## config.mk

```make
export PLATFORM = asap7
export DESIGN_NAME = fwnoc_router_egress_arb_flat
export DESIGN_NICKNAME = d
export VERILOG_FILES = /design/src/rtl/fwnoc_pkg.sv /design/src/rtl/fwnoc_router_egress_arb_if.sv /design/src/rtl/fwnoc_rr_arb4.sv /design/src/rtl/fwnoc_router_egress_arb.sv /design/src/flat_wrapper.sv
export SDC_FILE = /design/constraint.sdc
export NUM_CORES = 1
export LEC_CHECK = 0
export BUFFER_PORTS_ARGS = -buffer_cell BUFx2_ASAP7_75t_R
export CAP_MARGIN = 40
export CELL_PAD_IN_SITES_DETAIL_PLACEMENT = 0
export CELL_PAD_IN_SITES_GLOBAL_PLACEMENT = 2
export CORE_UTILIZATION = 25
export CORNER = TC
export DETAILED_ROUTE_END_ITERATION = 6
export PLACE_DENSITY = 0.95
export SYNTH_ARGS = -nofsm -noshare
export SYNTH_HDL_FRONTEND = slang
export SYNTH_SLANG_ARGS = --single-unit
```

## constraint.sdc

```tcl
# times in ps, capacitances in fF
create_clock -name clock -period 400 [get_ports clock]
set_input_delay 80 -clock clock [delete_from_list [all_inputs] [get_ports clock]]
set_output_delay 80 -clock clock [all_outputs]
set_load 0.5 [all_outputs]
```

## src/rtl/fwnoc_pkg.sv

```systemverilog
// ---------------------------------------------------------------------------
// fwnoc_pkg
//   Shared definitions for the fwnoc router datapath.
//   - Flit width and header payload-size field location.
//   - State encoding of the egress packet arbiter.
//   - Header size-field extraction, shared with the ingress decoders.
// ---------------------------------------------------------------------------
package fwnoc_pkg;

    localparam int FWNOC_FLIT_W   = 32;
    localparam int FWNOC_SIZE_LSB = 0;
    localparam int FWNOC_SIZE_W   = 8;

    typedef enum logic [1:0] {
        EARB_IDLE    = 2'd0,
        EARB_HEADER  = 2'd1,
        EARB_PAYLOAD = 2'd2
    } earb_state_t;

    // Payload flit count carried in a header flit.
    function automatic logic [FWNOC_SIZE_W-1:0] fwnoc_hdr_size(
        input logic [FWNOC_FLIT_W-1:0] hdr
    );
        return hdr[FWNOC_SIZE_LSB +: FWNOC_SIZE_W];
    endfunction

endpackage

```

## src/rtl/fwnoc_router_egress_arb_if.sv

```systemverilog
// ---------------------------------------------------------------------------
// fwnoc_router_egress_arb_if
//   One ready/valid flit link.
//   dat   : flit payload (DATA_W bits), driven by the master
//   valid : flit present, driven by the master
//   ready : flit accepted this cycle, driven by the slave
//   A transfer happens on a rising clock edge with valid && ready.
// ---------------------------------------------------------------------------
interface fwnoc_router_egress_arb_if
    import fwnoc_pkg::*;
#(
    parameter int DATA_W = FWNOC_FLIT_W
);

    logic [DATA_W-1:0] dat;
    logic              valid;
    logic              ready;

    modport master (output dat, output valid, input  ready);
    modport slave  (input  dat, input  valid, output ready);

endinterface

```

## src/rtl/fwnoc_rr_arb4.sv

```systemverilog
// ---------------------------------------------------------------------------
// fwnoc_rr_arb4
//   Combinational 4-way round-robin picker.
//   req     : request vector, bit n = requester n
//   last    : index granted most recently
//   gnt_idx : first requester found searching from last+1 upward with wrap
//   gnt_vld : at least one request present (gnt_idx meaningless otherwise)
// ---------------------------------------------------------------------------
module fwnoc_rr_arb4
    import fwnoc_pkg::*;
(
    input  logic [3:0] req,
    input  logic [1:0] last,
    output logic [1:0] gnt_idx,
    output logic       gnt_vld
);

    logic [1:0] cand;

    // Walk candidates from lowest priority (last itself) to highest
    // (last+1); the final match written wins, giving the nearest one.
    always_comb begin
        gnt_idx = 2'd0;
        gnt_vld = |req;
        cand    = last;
        for (int k = 3; k >= 0; k--) begin
            cand = last + 2'(k + 1);
            if (req[cand]) begin
                gnt_idx = cand;
            end
        end
    end

endmodule

```

## src/rtl/fwnoc_router_egress_arb.sv

```systemverilog
// ---------------------------------------------------------------------------
// fwnoc_router_egress_arb
//   Packet-level arbiter for one router egress port. Four ingress links
//   share one egress link; a requester is chosen round-robin, the payload
//   size is taken from its header flit and the connection is held until
//   all N+1 flits of the packet have transferred.
//
//   clock    : clock
//   reset    : asynchronous, active-high reset
//   i0..i3   : ingress flit links (slave side: dat/valid in, ready out)
//   e        : egress flit link (master side: dat/valid out, ready in)
//
//   While connected the granted ingress is wired straight through to the
//   egress (zero-cycle path). Every packet is preceded by one IDLE cycle
//   in which the next requester is picked.
// ---------------------------------------------------------------------------
module fwnoc_router_egress_arb
    import fwnoc_pkg::*;
#(
    parameter int DATA_W   = FWNOC_FLIT_W,
    parameter int SIZE_LSB = FWNOC_SIZE_LSB,
    parameter int SIZE_W   = FWNOC_SIZE_W
)(
    input  logic                         clock,
    input  logic                         reset,
    fwnoc_router_egress_arb_if.slave     i0,
    fwnoc_router_egress_arb_if.slave     i1,
    fwnoc_router_egress_arb_if.slave     i2,
    fwnoc_router_egress_arb_if.slave     i3,
    fwnoc_router_egress_arb_if.master    e
);

    earb_state_t        state;
    logic [1:0]         grant;
    logic [1:0]         last_grant;
    logic [SIZE_W-1:0]  count;

    logic [DATA_W-1:0]  in_dat [4];
    logic [3:0]         in_vld;
    logic [3:0]         rdy_vec;

    logic [1:0]         pick_idx;
    logic               pick_vld;

    logic               connected;
    logic [DATA_W-1:0]  sel_dat;
    logic               sel_vld;
    logic               xfer;
    logic [SIZE_W-1:0]  hdr_n;

    assign in_dat[0] = i0.dat;
    assign in_dat[1] = i1.dat;
    assign in_dat[2] = i2.dat;
    assign in_dat[3] = i3.dat;
    assign in_vld    = {i3.valid, i2.valid, i1.valid, i0.valid};

    fwnoc_rr_arb4 u_rr (
        .req     (in_vld),
        .last    (last_grant),
        .gnt_idx (pick_idx),
        .gnt_vld (pick_vld)
    );

    assign connected = (state != EARB_IDLE);
    assign sel_dat   = in_dat[grant];
    assign sel_vld   = in_vld[grant];
    assign xfer      = connected && sel_vld && e.ready;
    assign hdr_n     = sel_dat[SIZE_LSB +: SIZE_W];

    // Egress valid never looks at e.ready; data is forced to zero in IDLE
    // so a stale flit never sits on the link between packets.
    assign e.valid = connected && sel_vld;
    assign e.dat   = connected ? sel_dat : '0;

    // Only the granted ingress sees the sink's ready; others must hold.
    always_comb begin
        rdy_vec = '0;
        if (connected) begin
            rdy_vec[grant] = e.ready;
        end
    end

    assign i0.ready = rdy_vec[0];
    assign i1.ready = rdy_vec[1];
    assign i2.ready = rdy_vec[2];
    assign i3.ready = rdy_vec[3];

    // count holds the payload flits still owed; it is loaded with N on the
    // header transfer, so N=255 fits without needing an extra bit.
    always_ff @(posedge clock or posedge reset) begin
        if (reset) begin
            state      <= EARB_IDLE;
            grant      <= 2'd0;
            last_grant <= 2'd3;
            count      <= '0;
        end else begin
            case (state)
                EARB_IDLE: begin
                    if (pick_vld) begin
                        grant      <= pick_idx;
                        last_grant <= pick_idx;
                        state      <= EARB_HEADER;
                    end
                end
                EARB_HEADER: begin
                    if (xfer) begin
                        count <= hdr_n;
                        state <= (hdr_n == '0) ? EARB_IDLE : EARB_PAYLOAD;
                    end
                end
                EARB_PAYLOAD: begin
                    if (xfer) begin
                        count <= count - 1'b1;
                        if (count == SIZE_W'(1)) begin
                            state <= EARB_IDLE;
                        end
                    end
                end
                default: begin
                    state <= EARB_IDLE;
                end
            endcase
        end
    end

endmodule

```

## src/flat_wrapper.sv

```systemverilog
// flat-port wrapper written by rule: the top's interface ports become plain ports
module fwnoc_router_egress_arb_flat import fwnoc_pkg::*;
#(
    parameter int DATA_W   = FWNOC_FLIT_W,
    parameter int SIZE_LSB = FWNOC_SIZE_LSB,
    parameter int SIZE_W   = FWNOC_SIZE_W
)
  (clock, reset, i0_dat, i0_valid, i0_ready, i1_dat, i1_valid, i1_ready, i2_dat, i2_valid, i2_ready, i3_dat, i3_valid, i3_ready, e_dat, e_valid, e_ready);
  fwnoc_router_egress_arb_if #(.DATA_W(DATA_W)) i0_i ();
  fwnoc_router_egress_arb_if #(.DATA_W(DATA_W)) i1_i ();
  fwnoc_router_egress_arb_if #(.DATA_W(DATA_W)) i2_i ();
  fwnoc_router_egress_arb_if #(.DATA_W(DATA_W)) i3_i ();
  fwnoc_router_egress_arb_if #(.DATA_W(DATA_W)) e_i ();
  input  logic clock;
  input  logic reset;
  input wire logic [$bits(i0_i.dat)-1:0] i0_dat;
  input wire logic [$bits(i0_i.valid)-1:0] i0_valid;
  output wire logic [$bits(i0_i.ready)-1:0] i0_ready;
  input wire logic [$bits(i1_i.dat)-1:0] i1_dat;
  input wire logic [$bits(i1_i.valid)-1:0] i1_valid;
  output wire logic [$bits(i1_i.ready)-1:0] i1_ready;
  input wire logic [$bits(i2_i.dat)-1:0] i2_dat;
  input wire logic [$bits(i2_i.valid)-1:0] i2_valid;
  output wire logic [$bits(i2_i.ready)-1:0] i2_ready;
  input wire logic [$bits(i3_i.dat)-1:0] i3_dat;
  input wire logic [$bits(i3_i.valid)-1:0] i3_valid;
  output wire logic [$bits(i3_i.ready)-1:0] i3_ready;
  output wire logic [$bits(e_i.dat)-1:0] e_dat;
  output wire logic [$bits(e_i.valid)-1:0] e_valid;
  input wire logic [$bits(e_i.ready)-1:0] e_ready;
  assign i0_i.dat = i0_dat;
  assign i0_i.valid = i0_valid;
  assign i0_ready = i0_i.ready;
  assign i1_i.dat = i1_dat;
  assign i1_i.valid = i1_valid;
  assign i1_ready = i1_i.ready;
  assign i2_i.dat = i2_dat;
  assign i2_i.valid = i2_valid;
  assign i2_ready = i2_i.ready;
  assign i3_i.dat = i3_dat;
  assign i3_i.valid = i3_valid;
  assign i3_ready = i3_i.ready;
  assign e_dat = e_i.dat;
  assign e_valid = e_i.valid;
  assign e_i.ready = e_ready;
  fwnoc_router_egress_arb #(.DATA_W(DATA_W), .SIZE_LSB(SIZE_LSB), .SIZE_W(SIZE_W)) u_core (.clock(clock), .reset(reset), .i0(i0_i), .i1(i1_i), .i2(i2_i), .i3(i3_i), .e(e_i));
endmodule
```

==> results.yml <==
timing:
  fmax_ghz: 2.60
  max-slew-margin-rel_pct: 58.0
  period_needed_ps: 385
  finalSetupViolations: 0
  skew_ps: 2.46
  max_slew.worst_pin.slew_ps: 134
  rsz0062_at_grt: "false"
  final.period_utilization_pct: 96.3
  hold_viol: 0
  tns_ps: 0
  drv_slew: 0
clock_tree:
  root_buffer: "BUFx4"
  htreeDepth: 1
  numCtsBuffers: 3
  cts_tree: "done"
  clock_latency_ps: 50
  cts.sinks: 14
  clock_path_buffers: 2
  clkSlewWorstSetupHoldPaths_ps: 19
critical_path:
  crit_chain: "BUFx6f > BUFx4 > NAND2x1 > OA211x2 > NOR2x1 > AND2x2 > BUFx2"
  cp_max_fo: 35
  slowest_stage: "DFFASRHQNx1"
  cp-end-kind: "primary output"
  reg2reg_from: "u_core.grant[0]"
  critPathMaxStageDelay_ps: 61
  worstSetupPathType: "flip-flop to primary output"
  crit_path_start_kind: "flip-flop"
  r2r_end: "u_core.count[0]"
  r2r_cells: 5
  crit_required_ps: 320
  crit_family: "buffers and inverters"
  worstPathArrival_ps: 305
  crit_buf_inv: 3
  rrSetupSlack_ps: 75
synth:
  yosys_register_bits: 14
  synth_xor_xnor_area_share_pct: 0.441
  synth_comb_area_leader: "compound AO/OA/AOI/OAI gates"
  ys_types: 31
  synthAdderAreaFrac_pct: 0
  synth-simple-area-share_pct: 35.6
  syn_avg_cell_area_um2: 0.106
  synth_area_um2: 36.4
  ys_seq_area_share_pct: 14.6
  synth_warnings: 1
  synth_compound_area_share_pct: 40.4
  syn-instance-count: 344
flow_run:
  cap_viol_max_count: 0
final_layout:
  n_fill_cell: 739
  fin_nets: 651
  drive_gt1_share_pct: 65.0
  multi_input_area_um2: 27.8
  final-seq-area_um2: 5.31
  syn_to_final_growth_pct: 42.0
  fin_util_pct: 36.3
  instances_no_fill: 603
  antenna_cells: 0
placement:
  dp.cells: 595
  dp_hpwl_um: 965
  io_buffers: 171
  place_congestion: 0.583
route:
  detail_route.wirelength_um: 1220
  via_per_inst: 6.36
  dr.pass1.iters: 4
  wire_per_inst_um: 2.03
  drc_errors: 0
  ant_nets: 0
  drt_iter0_markers: 68
  via_count: 3838
die:
  rows: 44
  die_h_um: 14.1
  pin_count: 172
  fp.dieArea_um2: 198
  initial_core_util_pct: 25.5
  die_w_um: 14.1
  coreArea_um2: 142
global_route:
  grtUsagem2_pct: 13.4
  grtUsageTotal_pct: 7.25
  grt_pass1_wl_um: 1850
  grt_util_m4_pct: 5.50
  first_global_vias: 3877
  grt_max_degree: 72
  grt_busiest_layer: "M3"
  grtUsagem3_pct: 14.0
  grt_overflow_total: 0
outcome:
  status: "complete, no violations"
pwr:
  ir_drop_mv: 3.35
  powerDensity_nw_per_um2: 16600
  power.leakage_nw: 39.9
  report.power.total_uw: 859
hold_path:
  hold_path_class: "input port to async pin"
[repair_timing]
action	in CTS	in global routing
setup buffers	0	2
endpoints found under the setup margin	12	26
gates resized for setup	2	3
gates cloned	0	2
hold buffers	0	0
[metal layers]
metal	up-vias	wire [um]
M7	-	0
M6	0	0
M5	0	81
M4	86	198
M3	284	539
M2	1939	403
M1	1529	-
[cell type report]
type                            count  share of cell area (%)
Sequential cell                    14                    10.3
Tap cell                           88                    4.97
Multi-Input combinational cell    278                    53.9
Clock buffer                        4                   0.932
Tie cell                           14                    1.19
Inverter                           23                    2.06
Timing Repair Buffer              182                    26.7
[worst max path at each step]
stage	start	slack, ps	depth (start not counted)	endpoint
2_1_floorplan	u_core.grant[1]	76	6	e_dat[24]
3_3_place_gp	u_core.grant[1]	60	6	e_dat[11]
3_5_place_dp	u_core.grant[1]	54	6	e_dat[24]
4_1_cts	u_core.grant[1]	5	6	e_dat[24]
5_1_grt	u_core.grant[0]	4	5	e_valid
6_report	u_core.grant[1]	15	7	e_dat[0]
[kinds of logic (layout without fill, tap and decap cells)]
family                    Yosys count  after routing
buffers and inverters              51            209
DFF                                14             14
and+or+nand+nor                   143            143
other                               1             14
AOI/OAI and AO/OA                 134            134
xor gates and xnor gates            1              1
[through the flow]
step | hold slack (ps) | setup WS [ps] | area [um^2]
after global routing | 58.4 | 4.38 | 51.6
final | 56.7 | 14.9 | 51.6
after floorplan | 54.9 | 76.2 | 36.9
after detailed placement | 57.4 | 54.3 | 50.6
after CTS | 57.0 | 5.29 | 51.1
after global placement | 56.6 | 59.6 | 50.6
[cells in the final DEF, fill, tap and decap left out, types with 2 or more instances in the layout]
master,n
BUFx2,171
AND2x2,65
AO21x1,58
OA211x2,42
OR2x2,24
INVx1,21
NAND2x1,20
DFFASRHQNx1,14
TIEHIx1,14
NOR2x1,11
OAI21x1,7
OA21x2,7
AND3x1,6
AND4x1,6
OR3x1,5
AOI21x1,5
OAI22x1,5
AO211x2,5
BUFx4,5
BUFx3,5
BUFx6f,3
INVx3,2
AO22x1,2
[synth_stat cells, drive strengths merged]
library cell	count	share of area, %
NOR2	11	2.6
OA211	42	13
TIEHI	1	0.12
AOI21	5	1.6
NAND2	20	4.8
AOI22	1	0.40
AOI211	1	0.48
OR4	1	0.28
OAI21	7	2.2
AO32	1	0.32
DFFASRHQN	14	15
AO21	58	14
AND3	6	1.4
AO22	2	0.72
OR3	6	1.5
BUF	28	6.1
OA21	7	2.0
AO211	5	3.2
OR2	24	5.8
AND2	66	16
AND4	6	1.7
OR5	1	0.32
OAI22	5	2.0
XOR2	1	0.44
INV	23	2.8
NOR3	2	1.2
[report_power, final]
part / internal [mW] / switching [mW]
clock: 0.0218 / 0.0138
sequential: 0.0737 / 0.0228
combinational: 0.403 / 0.323
[sequential cells by signal, summed over array words and instances (netlist names)]
register	flops
u_core.state	2
u_core.count	8
u_core.grant	2
u_core.last_grant	2
Power figures use the tool's default switching activity.
